--- src/rtl/branch_pkg.sv ---
// Shared definitions for the branch control unit.
//   - bcu_state_e : redirect sequencer states (IDLE -> REDIRECT -> DRAIN -> IDLE)
//   - FLAG_*      : bit positions of N, Z, C, V inside the 4-bit flags word
//   - NZCV_W      : width of the flags word
package branch_pkg;

    typedef enum logic [1:0] {
        IDLE     = 2'd0,
        REDIRECT = 2'd1,
        DRAIN    = 2'd2
    } bcu_state_e;

    localparam int NZCV_W = 4;
    localparam int FLAG_N = 3;
    localparam int FLAG_Z = 2;
    localparam int FLAG_C = 1;
    localparam int FLAG_V = 0;

endpackage

--- src/rtl/branch_control_unit_if.sv ---
// Bundle between the Execute stage / hazard unit and the branch control unit.
//   master : pipeline side, drives Execute-stage information, receives redirect/flush
//   slave  : branch control unit side
// Inputs to the unit : StallE, ValidE, BranchE, CondExE, FlagWriteE, ALUFlagsE, BranchTargetE
// Outputs of the unit: Flags, PCSrc, PCTarget, FlushD, FlushE, TakenCount
interface branch_control_unit_if #(
    parameter int ADDR_W = 32,
    parameter int CNT_W  = 16
);
    logic              StallE;
    logic              ValidE;
    logic              BranchE;
    logic              CondExE;
    logic              FlagWriteE;
    logic [3:0]        ALUFlagsE;
    logic [ADDR_W-1:0] BranchTargetE;
    logic [3:0]        Flags;
    logic              PCSrc;
    logic [ADDR_W-1:0] PCTarget;
    logic              FlushD;
    logic              FlushE;
    logic [CNT_W-1:0]  TakenCount;

    modport master (
        output StallE, ValidE, BranchE, CondExE, FlagWriteE, ALUFlagsE, BranchTargetE,
        input  Flags, PCSrc, PCTarget, FlushD, FlushE, TakenCount
    );

    modport slave (
        input  StallE, ValidE, BranchE, CondExE, FlagWriteE, ALUFlagsE, BranchTargetE,
        output Flags, PCSrc, PCTarget, FlushD, FlushE, TakenCount
    );
endinterface

--- src/rtl/nzcv_register.sv ---
// Architectural NZCV flags register: 4-bit register with load enable and
// asynchronous active-low reset to all zeros.
//   clk, rst_n : clock / async reset
//   en_i       : load d_i at the rising edge
//   d_i        : new flags {N,Z,C,V}
//   q_o        : stored flags {N,Z,C,V}
module nzcv_register
    import branch_pkg::*;
(
    input  logic              clk,
    input  logic              rst_n,
    input  logic              en_i,
    input  logic [NZCV_W-1:0] d_i,
    output logic [NZCV_W-1:0] q_o
);

    logic [NZCV_W-1:0] flags_q;
    logic [NZCV_W-1:0] flags_d;

    // Next-state: load all four flags together or hold.
    always_comb begin
        flags_d = flags_q;
        if (en_i) begin
            flags_d[FLAG_N] = d_i[FLAG_N];
            flags_d[FLAG_Z] = d_i[FLAG_Z];
            flags_d[FLAG_C] = d_i[FLAG_C];
            flags_d[FLAG_V] = d_i[FLAG_V];
        end else begin
            flags_d = flags_q;
        end
    end

    // Flags storage with asynchronous clear.
    always_ff @(posedge clk or negedge rst_n) begin
        if (!rst_n) begin
            flags_q <= 4'b0000;
        end else begin
            flags_q <= flags_d;
        end
    end

    assign q_o = flags_q;

endmodule

--- src/rtl/branch_control_unit.sv ---
// Branch control unit: resolves taken branches in Execute, redirects fetch,
// squashes the two wrong-path instructions behind the branch, keeps the
// architectural NZCV flags and counts taken branches (saturating).
//   clk, rst_n : clock / asynchronous active-low reset
//   bus        : branch_control_unit_if.slave
//                in : StallE, ValidE, BranchE, CondExE, FlagWriteE, ALUFlagsE, BranchTargetE
//                out: Flags, PCSrc, PCTarget, FlushD, FlushE, TakenCount (all registered)
module branch_control_unit
    import branch_pkg::*;
#(
    parameter int ADDR_W = 32,
    parameter int CNT_W  = 16
) (
    input  logic                  clk,
    input  logic                  rst_n,
    branch_control_unit_if.slave  bus
);

    bcu_state_e        state_q, state_d;
    logic [ADDR_W-1:0] target_q, target_d;
    logic [CNT_W-1:0]  count_q, count_d;
    logic              pcsrc_q, pcsrc_d;
    logic              flushd_q, flushd_d;
    logic              flushe_q, flushe_d;

    logic              commit_s;
    logic              take_s;
    logic              flag_we_s;

    // Saturating +1: the counter sticks at all-ones instead of wrapping.
    function automatic logic [CNT_W-1:0] sat_inc(input logic [CNT_W-1:0] v);
        if (v == {CNT_W{1'b1}}) begin
            return v;
        end else begin
            return v + {{(CNT_W-1){1'b0}}, 1'b1};
        end
    endfunction

    // Only a valid, unstalled instruction seen while IDLE is architecturally
    // real; anything arriving during REDIRECT/DRAIN is wrong-path.
    assign commit_s  = bus.ValidE & ~bus.StallE & (state_q == IDLE);
    assign take_s    = commit_s & bus.BranchE & bus.CondExE;
    assign flag_we_s = commit_s & bus.FlagWriteE & bus.CondExE;

    // Sequencer next-state and registered-output decode.
    always_comb begin
        state_d  = state_q;
        target_d = target_q;
        count_d  = count_q;
        pcsrc_d  = pcsrc_q;
        flushd_d = flushd_q;
        flushe_d = flushe_q;
        if (bus.StallE) begin
            // Frozen: everything keeps its current value.
            state_d  = state_q;
        end else begin
            case (state_q)
                IDLE: begin
                    if (take_s) begin
                        state_d  = REDIRECT;
                        target_d = bus.BranchTargetE;
                        count_d  = sat_inc(count_q);
                        pcsrc_d  = 1'b1;
                        flushd_d = 1'b1;
                        flushe_d = 1'b1;
                    end else begin
                        state_d  = IDLE;
                        pcsrc_d  = 1'b0;
                        flushd_d = 1'b0;
                        flushe_d = 1'b0;
                    end
                end
                REDIRECT: begin
                    // Second wrong-path instruction is still in Decode.
                    state_d  = DRAIN;
                    pcsrc_d  = 1'b0;
                    flushd_d = 1'b1;
                    flushe_d = 1'b0;
                end
                DRAIN: begin
                    state_d  = IDLE;
                    pcsrc_d  = 1'b0;
                    flushd_d = 1'b0;
                    flushe_d = 1'b0;
                end
                default: begin
                    state_d  = IDLE;
                    pcsrc_d  = 1'b0;
                    flushd_d = 1'b0;
                    flushe_d = 1'b0;
                end
            endcase
        end
    end

    // Sequencer, redirect target, counter and output registers.
    always_ff @(posedge clk or negedge rst_n) begin
        if (!rst_n) begin
            state_q  <= IDLE;
            target_q <= {ADDR_W{1'b0}};
            count_q  <= {CNT_W{1'b0}};
            pcsrc_q  <= 1'b0;
            flushd_q <= 1'b0;
            flushe_q <= 1'b0;
        end else begin
            state_q  <= state_d;
            target_q <= target_d;
            count_q  <= count_d;
            pcsrc_q  <= pcsrc_d;
            flushd_q <= flushd_d;
            flushe_q <= flushe_d;
        end
    end

    nzcv_register u_nzcv (
        .clk   (clk),
        .rst_n (rst_n),
        .en_i  (flag_we_s),
        .d_i   (bus.ALUFlagsE),
        .q_o   (bus.Flags)
    );

    assign bus.PCSrc      = pcsrc_q;
    assign bus.PCTarget   = target_q;
    assign bus.FlushD     = flushd_q;
    assign bus.FlushE     = flushe_q;
    assign bus.TakenCount = count_q;

endmodule

--- src/flat_wrapper.sv ---
// flat-port wrapper written by rule: the top's interface ports become plain ports
module branch_control_unit_flat import branch_pkg::*;
#(
    parameter int ADDR_W = 32,
    parameter int CNT_W  = 16
)
  (clk, rst_n, bus_StallE, bus_ValidE, bus_BranchE, bus_CondExE, bus_FlagWriteE, bus_ALUFlagsE, bus_BranchTargetE, bus_Flags, bus_PCSrc, bus_PCTarget, bus_FlushD, bus_FlushE, bus_TakenCount);
  branch_control_unit_if #(.ADDR_W(ADDR_W), .CNT_W(CNT_W)) bus_i ();
  input  logic clk;
  input  logic rst_n;
  input wire logic [$bits(bus_i.StallE)-1:0] bus_StallE;
  input wire logic [$bits(bus_i.ValidE)-1:0] bus_ValidE;
  input wire logic [$bits(bus_i.BranchE)-1:0] bus_BranchE;
  input wire logic [$bits(bus_i.CondExE)-1:0] bus_CondExE;
  input wire logic [$bits(bus_i.FlagWriteE)-1:0] bus_FlagWriteE;
  input wire logic [$bits(bus_i.ALUFlagsE)-1:0] bus_ALUFlagsE;
  input wire logic [$bits(bus_i.BranchTargetE)-1:0] bus_BranchTargetE;
  output wire logic [$bits(bus_i.Flags)-1:0] bus_Flags;
  output wire logic [$bits(bus_i.PCSrc)-1:0] bus_PCSrc;
  output wire logic [$bits(bus_i.PCTarget)-1:0] bus_PCTarget;
  output wire logic [$bits(bus_i.FlushD)-1:0] bus_FlushD;
  output wire logic [$bits(bus_i.FlushE)-1:0] bus_FlushE;
  output wire logic [$bits(bus_i.TakenCount)-1:0] bus_TakenCount;
  assign bus_i.StallE = bus_StallE;
  assign bus_i.ValidE = bus_ValidE;
  assign bus_i.BranchE = bus_BranchE;
  assign bus_i.CondExE = bus_CondExE;
  assign bus_i.FlagWriteE = bus_FlagWriteE;
  assign bus_i.ALUFlagsE = bus_ALUFlagsE;
  assign bus_i.BranchTargetE = bus_BranchTargetE;
  assign bus_Flags = bus_i.Flags;
  assign bus_PCSrc = bus_i.PCSrc;
  assign bus_PCTarget = bus_i.PCTarget;
  assign bus_FlushD = bus_i.FlushD;
  assign bus_FlushE = bus_i.FlushE;
  assign bus_TakenCount = bus_i.TakenCount;
  branch_control_unit #(.ADDR_W(ADDR_W), .CNT_W(CNT_W)) u_core (.clk(clk), .rst_n(rst_n), .bus(bus_i));
endmodule
--- config.mk ---
export PLATFORM = ihp-sg13g2
export DESIGN_NAME = branch_control_unit_flat
export DESIGN_NICKNAME = d
export VERILOG_FILES = /design/src/rtl/branch_pkg.sv /design/src/rtl/branch_control_unit_if.sv /design/src/rtl/nzcv_register.sv /design/src/rtl/branch_control_unit.sv /design/src/flat_wrapper.sv
export SDC_FILE = /design/constraint.sdc
export NUM_CORES = 1
export LEC_CHECK = 0
export ABC_AREA = 1
export BUFFER_PORTS_ARGS = -buffer_cell sg13g2_buf_4
export CORE_ASPECT_RATIO = 2
export CORE_MARGIN = 20
export CORE_UTILIZATION = 45
export DETAILED_ROUTE_END_ITERATION = 8
export PLACE_DENSITY_LB_ADDON = 0.1
export SYNTH_ARGS = -nofsm -noshare
export SYNTH_HDL_FRONTEND = slang
export SYNTH_SLANG_ARGS = --single-unit
export TNS_END_PERCENT = 50
--- constraint.sdc ---
create_clock -name clk -period 1.8 [get_ports clk]
set_clock_uncertainty 0.1 [all_clocks]
set_input_delay 0.36 -clock clk [delete_from_list [all_inputs] [get_ports clk]]
set_output_delay 0.36 -clock clk [all_outputs]
set_load 0.01 [all_outputs]
After elaboration in Yosys (flattened, before gate mapping). Index checks and enable logic that the tools add are counted.

Logic and storage cells: 25. Register bits after elaboration: 56. Output and inout port bits: 55. Bits of input ports: 43.

Eq/ne operators: 2. Bitwise logic cells: 8. Muxes and demuxes: 5. Reduce and logical (&&, ||, !) cells: 3. Add/sub/neg operators: 1.

Operators with widths (count): $add 16x1->16 const B (1); $eq 16x16->1 const B (1); $and 1x1->1 (6); $pmux 2 s2 (1); $reduce_and 4->1 (1); $mux 1 (3); $reduce_and 3->1 (1); $eq 2x1->1 const B (1); $logic_not 2->1 (1); $not 1->1 (2); $pmux 1 s2 (1).

Longest topological paths before layout. Gate-level depths: netlist of the first run.

Word-level depth: 7. Depth in mapped cells: 11. Depth with buffers taken out: 10.

Hierarchy. A second synthesis of the first run with hierarchy kept.

Cells, all modules: 207. Area, all modules: 4390.8 um^2.

Modules (own cells, without submodules): branch_control_unit (area each 4067.9 um^2, times used 1, seq. area each 2498.4 um^2, cells an instance 190); nzcv_register (area each 323.0 um^2, times used 1, seq. area each 196.0 um^2, cells an instance 17).

Worst setup path after synthesis of the first run. OpenSTA, ideal clock, no wires.

Path type: register to register. Start point: reg u_core.count_q[0], in the netlist u_core.bus.TakenCount[0]. End point: reg u_core.count_q[9], in the netlist u_core.bus.TakenCount[9]. Clock period less this slack: 1765 ps. Data arrival time: 1545 ps. Path buffers: 1. Setup slack: 35 ps. Stages on the path, launching flop included: 11. Data required time: 1580 ps. Library setup time: 120 ps. Cells stage by stage: dfrbpq_1 -> nand2_2 -> nor3_2 -> nand4_1 -> nor3_2 -> nand4_1 -> nor3_2 -> nand3_1 -> buf_4 -> nand3_1 -> nand2_1.

Longest elaborated chain between the ends: 3. Elaborated cells on any way between the ends: 4. Classes of those cells: 1 x add/sub; 1 x eq/ne; 1 x bitwise; 1 x reduce/logical.

Ends and longest elaborated chain: from (decl) (RTL line branch_control_unit.sv:21) `logic [CNT_W-1:0] count_q, count_d;`; from (signal assigned) (RTL line branch_control_unit.sv:101) `count_q <= {CNT_W{1'b0}};`; from (signal assigned) (RTL line branch_control_unit.sv:108) `count_q <= count_d;`; branches (longest 3 deep; another with $add 16x1->16).

Several ways; the timed one is not identified. A chain may end at the register's enable or synchronous reset.

Worst setup path after layout of the first run.
Start point: reg u_core.count_q[1], in the netlist u_core.bus.TakenCount[1]. End point: reg u_core.count_q[12], in the netlist u_core.bus.TakenCount[12].

Same word-level chain as after synthesis.

==> results_dict.tcl, run 1 <==
set metrics [dict create \
    status "finished, final reports clean" \
    rr_startpoint "u_core.bus.TakenCount[1]" \
    power.switching_mw 0.5689 \
    postRouteAntennaNets 0 \
    post-route-period-util_pct 93.63 \
    rr_worst_depth 11 \
    fin_nets 377 \
    fin_util_pct 66.31 \
    reg2reg_slack_ns 0.11 \
    wl_metal4_um 99 \
    finalHoldViolCount 0 \
    wl_mm 9.578 \
    drc 0 \
    yosys-top-cells-count "55 x dfrbpq_1, 36 x mux2_1, 36 x nand3_1" \
    startpoint_type "register" \
    power.share.sequential_pct 65.5 \
    critPathKind "reg2reg" \
    ys_warn_count 1 \
    period_needed_ns 1.685 \
    clock_sinks 55 \
    synth_top_area_cell "dfrbpq_1" \
    finalSetupViolCount 0 \
    grt_remaining_overflow 0 \
    dr_total_vias 1895 \
    num_tap_cells 0 \
    metal2_length_mm 5.444 \
    grt_antenna_before_repair 0 \
    ir_drop_mv 5.295 \
    ys_types 20 \
    grt_pass1_wl_mm 14.41 \
    ys_seq_area_share_pct 62.21 \
    die_area_mm2 0.01955 \
    cts_tree "done" \
    hp-start "bus_ALUFlagsE[1]" \
    yosysMostFrequentCell "dfrbpq_1" \
    core_mm2 0.009145 \
    drt_iter0_markers 92 \
    worstPathMaxFanout 7 \
    synth_fp_nets 241 \
    power_density_mw_per_mm2 514.6 \
    finalPower_mw 3.121 \
    root_buffer "buf_4" \
    cts.clk_slew.worst_paths_ns 0.05 \
    insertion_delay_ns 0.23 \
    synth_top_flop_cell "dfrbpq_1" \
    worstPathRequired_ns 1.81 \
    via_per_inst 5.691 \
    cts-resized-gates 0 \
    hpwlAfterDp_mm 7.977 \
    io_pins 98 \
    place_congestion 0.5501 \
    clock.fmax_mhz 593.4 \
    p_int_mw 2.551 \
    fanout_violations 0 \
    grt_pass1_vias 1977 \
    power.share.clock_pct 13.8 \
    cts.htree.levels 3 \
    area_delta_synth_final_pct 40.01 \
    switching_share_pct 18.23 \
    relSlewSlack_pct 90.54 \
    crit_path_end_kind "register" \
    antennaDiodeCount 0 \
    syn_avg_cell_area_um2 21.87 \
    synthTopCellsByArea "dfrbpq_1 62%, mux2_1 15%, nand3_1 7.5%" \
    dieWidth_um 109.4 \
    track_usage_pct 7.040 \
    die_h_um 178.7 \
    cts_buffer_depth 2 \
    grt_max_degree 9 \
    ys_ff_latch 55 \
    p_comb_share_pct 20.7 \
    portBuffers 97 \
    cap_violations 0 \
    drt-pass1-iter-count 4 \
    holdPathStages 2 \
    drive_gt1_share_pct 33.93 \
    synth_area_mm2 0.004331 \
    cp_data_arrival_time_ns 1.70 \
    cts_hold_buf 0 \
    metal3_wirelength_mm 4.034 \
    final-max-slew-violation-count 0 \
    wl_per_cell_um 28.76 \
    synth_top_area_share_pct 62.21 \
    hold_class "in2reg" \
    p_leak_nw 235.9 \
    cts_buffers 9 \
    start_util_pct 47.36 \
    fp-row-count 35 \
    worst_pin_slew_ns 0.2372 \
    hold_end "u_core.u_nzcv.q_o[1]" \
    synthCells 198 \
    r2r_end "u_core.bus.TakenCount[12]" \
]
routing by layer:
layer   part of all wire (%)  vias to the layer above  global-route usage [%]
Metal1                     -                      995                       -
Metal2                    57                      877                   19.49
Metal3                    42                       23                   10.06
Metal4                   1.0                        0                       0
Metal5                     0                        -                       0
final cells by class:
cell class	count	area, um2
fillers	462	3081
repair buffers	134	1693
multi-input cells	122	1470
clock inverters	1	5.443
flip-flops and latches	55	2694
clock buffers	9	130.6
inverters	12	70.76
kinds of logic after synthesis:
logic type	Yosys count	synth area share (%)
AND/OR/NAND/NOR	70	14.41
flip-flops	55	62.21
multiplexers	36	15.08
buffers and inverters	21	3.854
AO/OA/AOI/OAI	8	1.760
XOR/XNOR	8	2.681
cells in the final DEF (no fill, tap or decap):
master	n
nor3_1	1
nor2_1	4
buf_8	1
nand2_2	2
a21oi_1	3
buf_1	36
o21ai_1	4
xor2_1	3
inv_4	1
nand3_1	36
nor3_2	3
xnor2_1	5
buf_4	106
nand4_1	2
nand2_1	18
dfrbpq_1	55
mux2_1	36
nor2b_1	4
a21o_1	1
inv_1	12
per-stage QoR:
stage | cells | cell area (um2) | TNS [ns] | hold slack (ns) | setup WS, ns
6_report | 333 | 6064 | 0 | 0.2175 | 0.1147
5_1_grt | 333 | 6064 | -0.008151 | 0.1827 | -0.004862
4_1_cts | 328 | 6027 | 0 | 0.2047 | 0.1269
3_5_place_dp | 318 | 5891 | 0 | 0.2058 | 0.1606
3_3_place_gp | 318 | 5891 | 0 | 0.1954 | 0.2085
2_1_floorplan | 198 | 4331 | 0 | 0.1898 | 0.03529
worst max path at each step:
stage	startpoint	endpoint	slack [ns]	cells after the start
after floorplan	u_core.bus.TakenCount[0]	u_core.bus.TakenCount[9]	0.04	10
final	u_core.bus.TakenCount[1]	u_core.bus.TakenCount[12]	0.11	11
after global placement	bus_StallE	u_core.bus.PCTarget[30]	0.21	6
after detailed placement	u_core.bus.TakenCount[1]	u_core.bus.TakenCount[6]	0.16	11
after CTS	u_core.bus.TakenCount[1]	u_core.bus.TakenCount[6]	0.13	11
after global routing	u_core.bus.TakenCount[1]	u_core.bus.TakenCount[10]	-0.005	11
critical path: stages, from the launching register on:
cell and delay (ns):
dfrbpq_1 0.20, nand2_2 0.09, nor3_2 0.09, nand4_1 0.16, nor3_2 0.11, nand4_1 0.19
nor2_1 0.13, nand3_1 0.16, nand2_2 0.12, buf_1 0.11, nand3_1 0.07, nand2_1 0.04
flip-flops by register name (all words and copies together), names as in the netlist:
| register | cells |
|---|---|
| u_core.bus.FlushE | 1 |
| u_core.state_q | 1 |
| u_core.bus.PCTarget | 32 |
| u_core.u_nzcv.q_o | 4 |
| u_core.bus.TakenCount | 16 |
| u_core.bus.FlushD | 1 |
power groups by stage:
stage | sequential, mW | clock [mW] | combinational, mW
CTS | 2.05 | 0.444 | 0.660
finish | 2.04 | 0.431 | 0.646
detailed placement | 2.07 | 0 | 0.652
global placement | 2.06 | 0 | 0.651
floorplan | 2.11 | 0 | 0.166
global route | 2.06 | 0.486 | 0.700
repair_timing:
action                                 4_1_cts  5_1_grt
endpoints found under the hold margin        0        0
setup buffers                                0        5
setup endpoints to repair                    0        8
Power figures use the tool's default switching activity.
==> inputs of run 2 (changes only) <==
--- a/config.mk
+++ b/config.mk
@@ -11,7 +11,7 @@
 export CORE_MARGIN = 20
 export CORE_UTILIZATION = 45
 export DETAILED_ROUTE_END_ITERATION = 8
-export PLACE_DENSITY_LB_ADDON = 0.1
+export PLACE_DENSITY_LB_ADDON = 0.3
 export SYNTH_ARGS = -nofsm -noshare
 export SYNTH_HDL_FRONTEND = slang
 export SYNTH_SLANG_ARGS = --single-unit
==> results_dict.tcl, run 2 (synthesized netlist as in run 1, its figures left out) <==
set metrics [dict create \
    wl_mm 9.671 \
    drt-pass1-iter-count 4 \
    relSlewSlack_pct 90.71 \
    wl_per_cell_um 28.61 \
    final_common_cell "buf_4" \
    place_inst 314 \
    insertion_delay_ns 0.23 \
    path_cells "inv_1 -> nor3_2 -> nand4_1 -> nor3_2 -> nand4_1 -> buf_2 -> nor3_2 -> nand3_1 -> buf_4 -> nand3_1 -> nand2_1" \
    placed_area_mm2 0.005877 \
    place_congestion 0.5163 \
    status "finished, final reports clean" \
    cts_buffer_depth 2 \
    cap_violations 0 \
    cts.clk_slew.worst_paths_ns 0.05 \
    p_leak_nw 236.0 \
    io_pins 98 \
    die_area_mm2 0.01955 \
    cp_data_arrival_time_ns 1.69 \
    drive_gt1_share_pct 37.57 \
    drt_iter0_markers 112 \
    slowest_delay_ns 0.20 \
    critPathKind "reg2reg" \
    postRouteAntennaNets 0 \
    area_delta_synth_final_pct 42.02 \
    start_util_pct 47.36 \
    core_mm2 0.009145 \
    critPathTopFamily "simple AND/OR/NAND/NOR gates" \
    rr_startpoint "u_core.bus.TakenCount[3]" \
    fanout_violations 0 \
    dr_total_vias 1855 \
    final-max-slew-violation-count 0 \
    hold_class "reg2reg" \
    worstPathRequired_ns 1.82 \
    hp-start "u_core.bus.TakenCount[3]" \
    largest_reg_flops 32 \
    cp.buffers_inverters 3 \
    hpwlAfterDp_mm 7.969 \
    ir_drop_mv 5.849 \
    drc 0 \
    track_usage_pct 7.030 \
    grt_pass1_wl_mm 14.16 \
    cp_common_cell "nor3_2" \
    clock.fmax_mhz 600.1 \
    rsz0062_at_grt "false" \
    clock_sinks 55 \
    grt_antenna_before_repair 0 \
    grt_pass1_vias 1894 \
    design_area_mm2 0.006151 \
    via_per_inst 5.488 \
    finalPower_mw 3.138 \
    crit_slowest_cell "dfrbpq_2" \
    finalSetupViolCount 0 \
    cts_tree "done" \
    die_h_um 178.7 \
    worst_pin_slew_ns 0.2328 \
    fin_cells 338 \
    grt_max_degree 9 \
    fp-row-count 35 \
    cts.htree.levels 3 \
    layout_common_cells "108 x buf_4, 51 x dfrbpq_1, 36 x nand3_1, 36 x mux2_1, 32 x buf_1" \
    cts_buffers 9 \
    power_density_mw_per_mm2 510.1 \
    period_needed_ns 1.666 \
    worstPathMaxFanout 8 \
    post-route-period-util_pct 92.58 \
    cts_hold_buf 0 \
    dieWidth_um 109.4 \
    crit_path_end_kind "register" \
    startpoint_type "register" \
    root_buffer "buf_4" \
    critPathLaunch "u_core.bus.TakenCount[3]" \
    antennaDiodeCount 0 \
    portBuffers 97 \
    finalHoldViolCount 0 \
    num_tap_cells 0 \
    fin_util_pct 67.26 \
    n_fill_cell 438 \
    grt_remaining_overflow 0 \
    multi_input_area_mm2 0.001470 \
    fin_nets 382 \
    layout.area.seq_mm2 0.002702 \
]
run 2: tightest hold or removal path, stage by stage, from the launching register on:
cell      delay (ns)
dfrbpq_2        0.20
nand3_1         0.04
nand2_1         0.04
run 2: what timing repair did:
| item | CTS | global route |
|---|---|---|
| gates cloned | 0 | 0 |
| setup buffers | 0 | 14 |
| resized for setup | 1 | 8 |
| pin swaps | 0 | 2 |
| setup endpoints to repair | 1 | 14 |
run 2: per-layer routing:
metal | vias up | track usage (%) | wire length [um]
Metal1 | 1001 | - | -
Metal2 | 821 | 20.55 | 5845
Metal3 | 33 | 9.225 | 3608
Metal4 | 0 | 0.05030 | 217
Metal5 | - | 0 | 0
run 2: metrics by stage:
step | setup WS [ns] | hold WS [ns] | TNS (ns)
6_report | 0.1336 | 0.2089 | 0
3_3_place_gp | 0.1605 | 0.1956 | 0
3_5_place_dp | -0.06270 | 0.2028 | -0.4608
5_1_grt | 0.002882 | 0.1876 | 0
4_1_cts | 0.03625 | 0.2049 | 0
2_1_floorplan | 0.03529 | 0.1898 | 0
run 2: path summary, 6_finish.rpt:
| kind | endpoint | slack (ns) | depth (start not counted) |
|---|---|---|---|
| min in group asynchronous | u_core.bus.TakenCount[8] | 0.25 | 1 |
| worst max register to register | u_core.bus.TakenCount[2] | 0.13 | 11 |
| worst min register to register | u_core.bus.TakenCount[3] | 0.21 | 2 |
| worst max-delay path | u_core.bus.TakenCount[2] | 0.13 | 11 |
| max in group asynchronous | u_core.bus.PCTarget[24] | 0.92 | 3 |
| worst min-delay path | u_core.bus.TakenCount[3] | 0.21 | 2 |
run 2: area by class of cell:
class / count / area share (%)
Sequential cell: 55 / 43.92
Timing Repair Buffer: 139 / 28.79
Multi-Input combinational cell: 122 / 23.89
Clock buffer: 9 / 2.124
Inverter: 12 / 1.180
Clock inverter: 1 / 0.08850
run 2: report_power, final:
part / internal [mW] / switching (mW) / total, mW
clock network: 0.186 / 0.245 / 0.431
logic: 0.413 / 0.233 / 0.646
registers: 1.97 / 0.0942 / 2.06
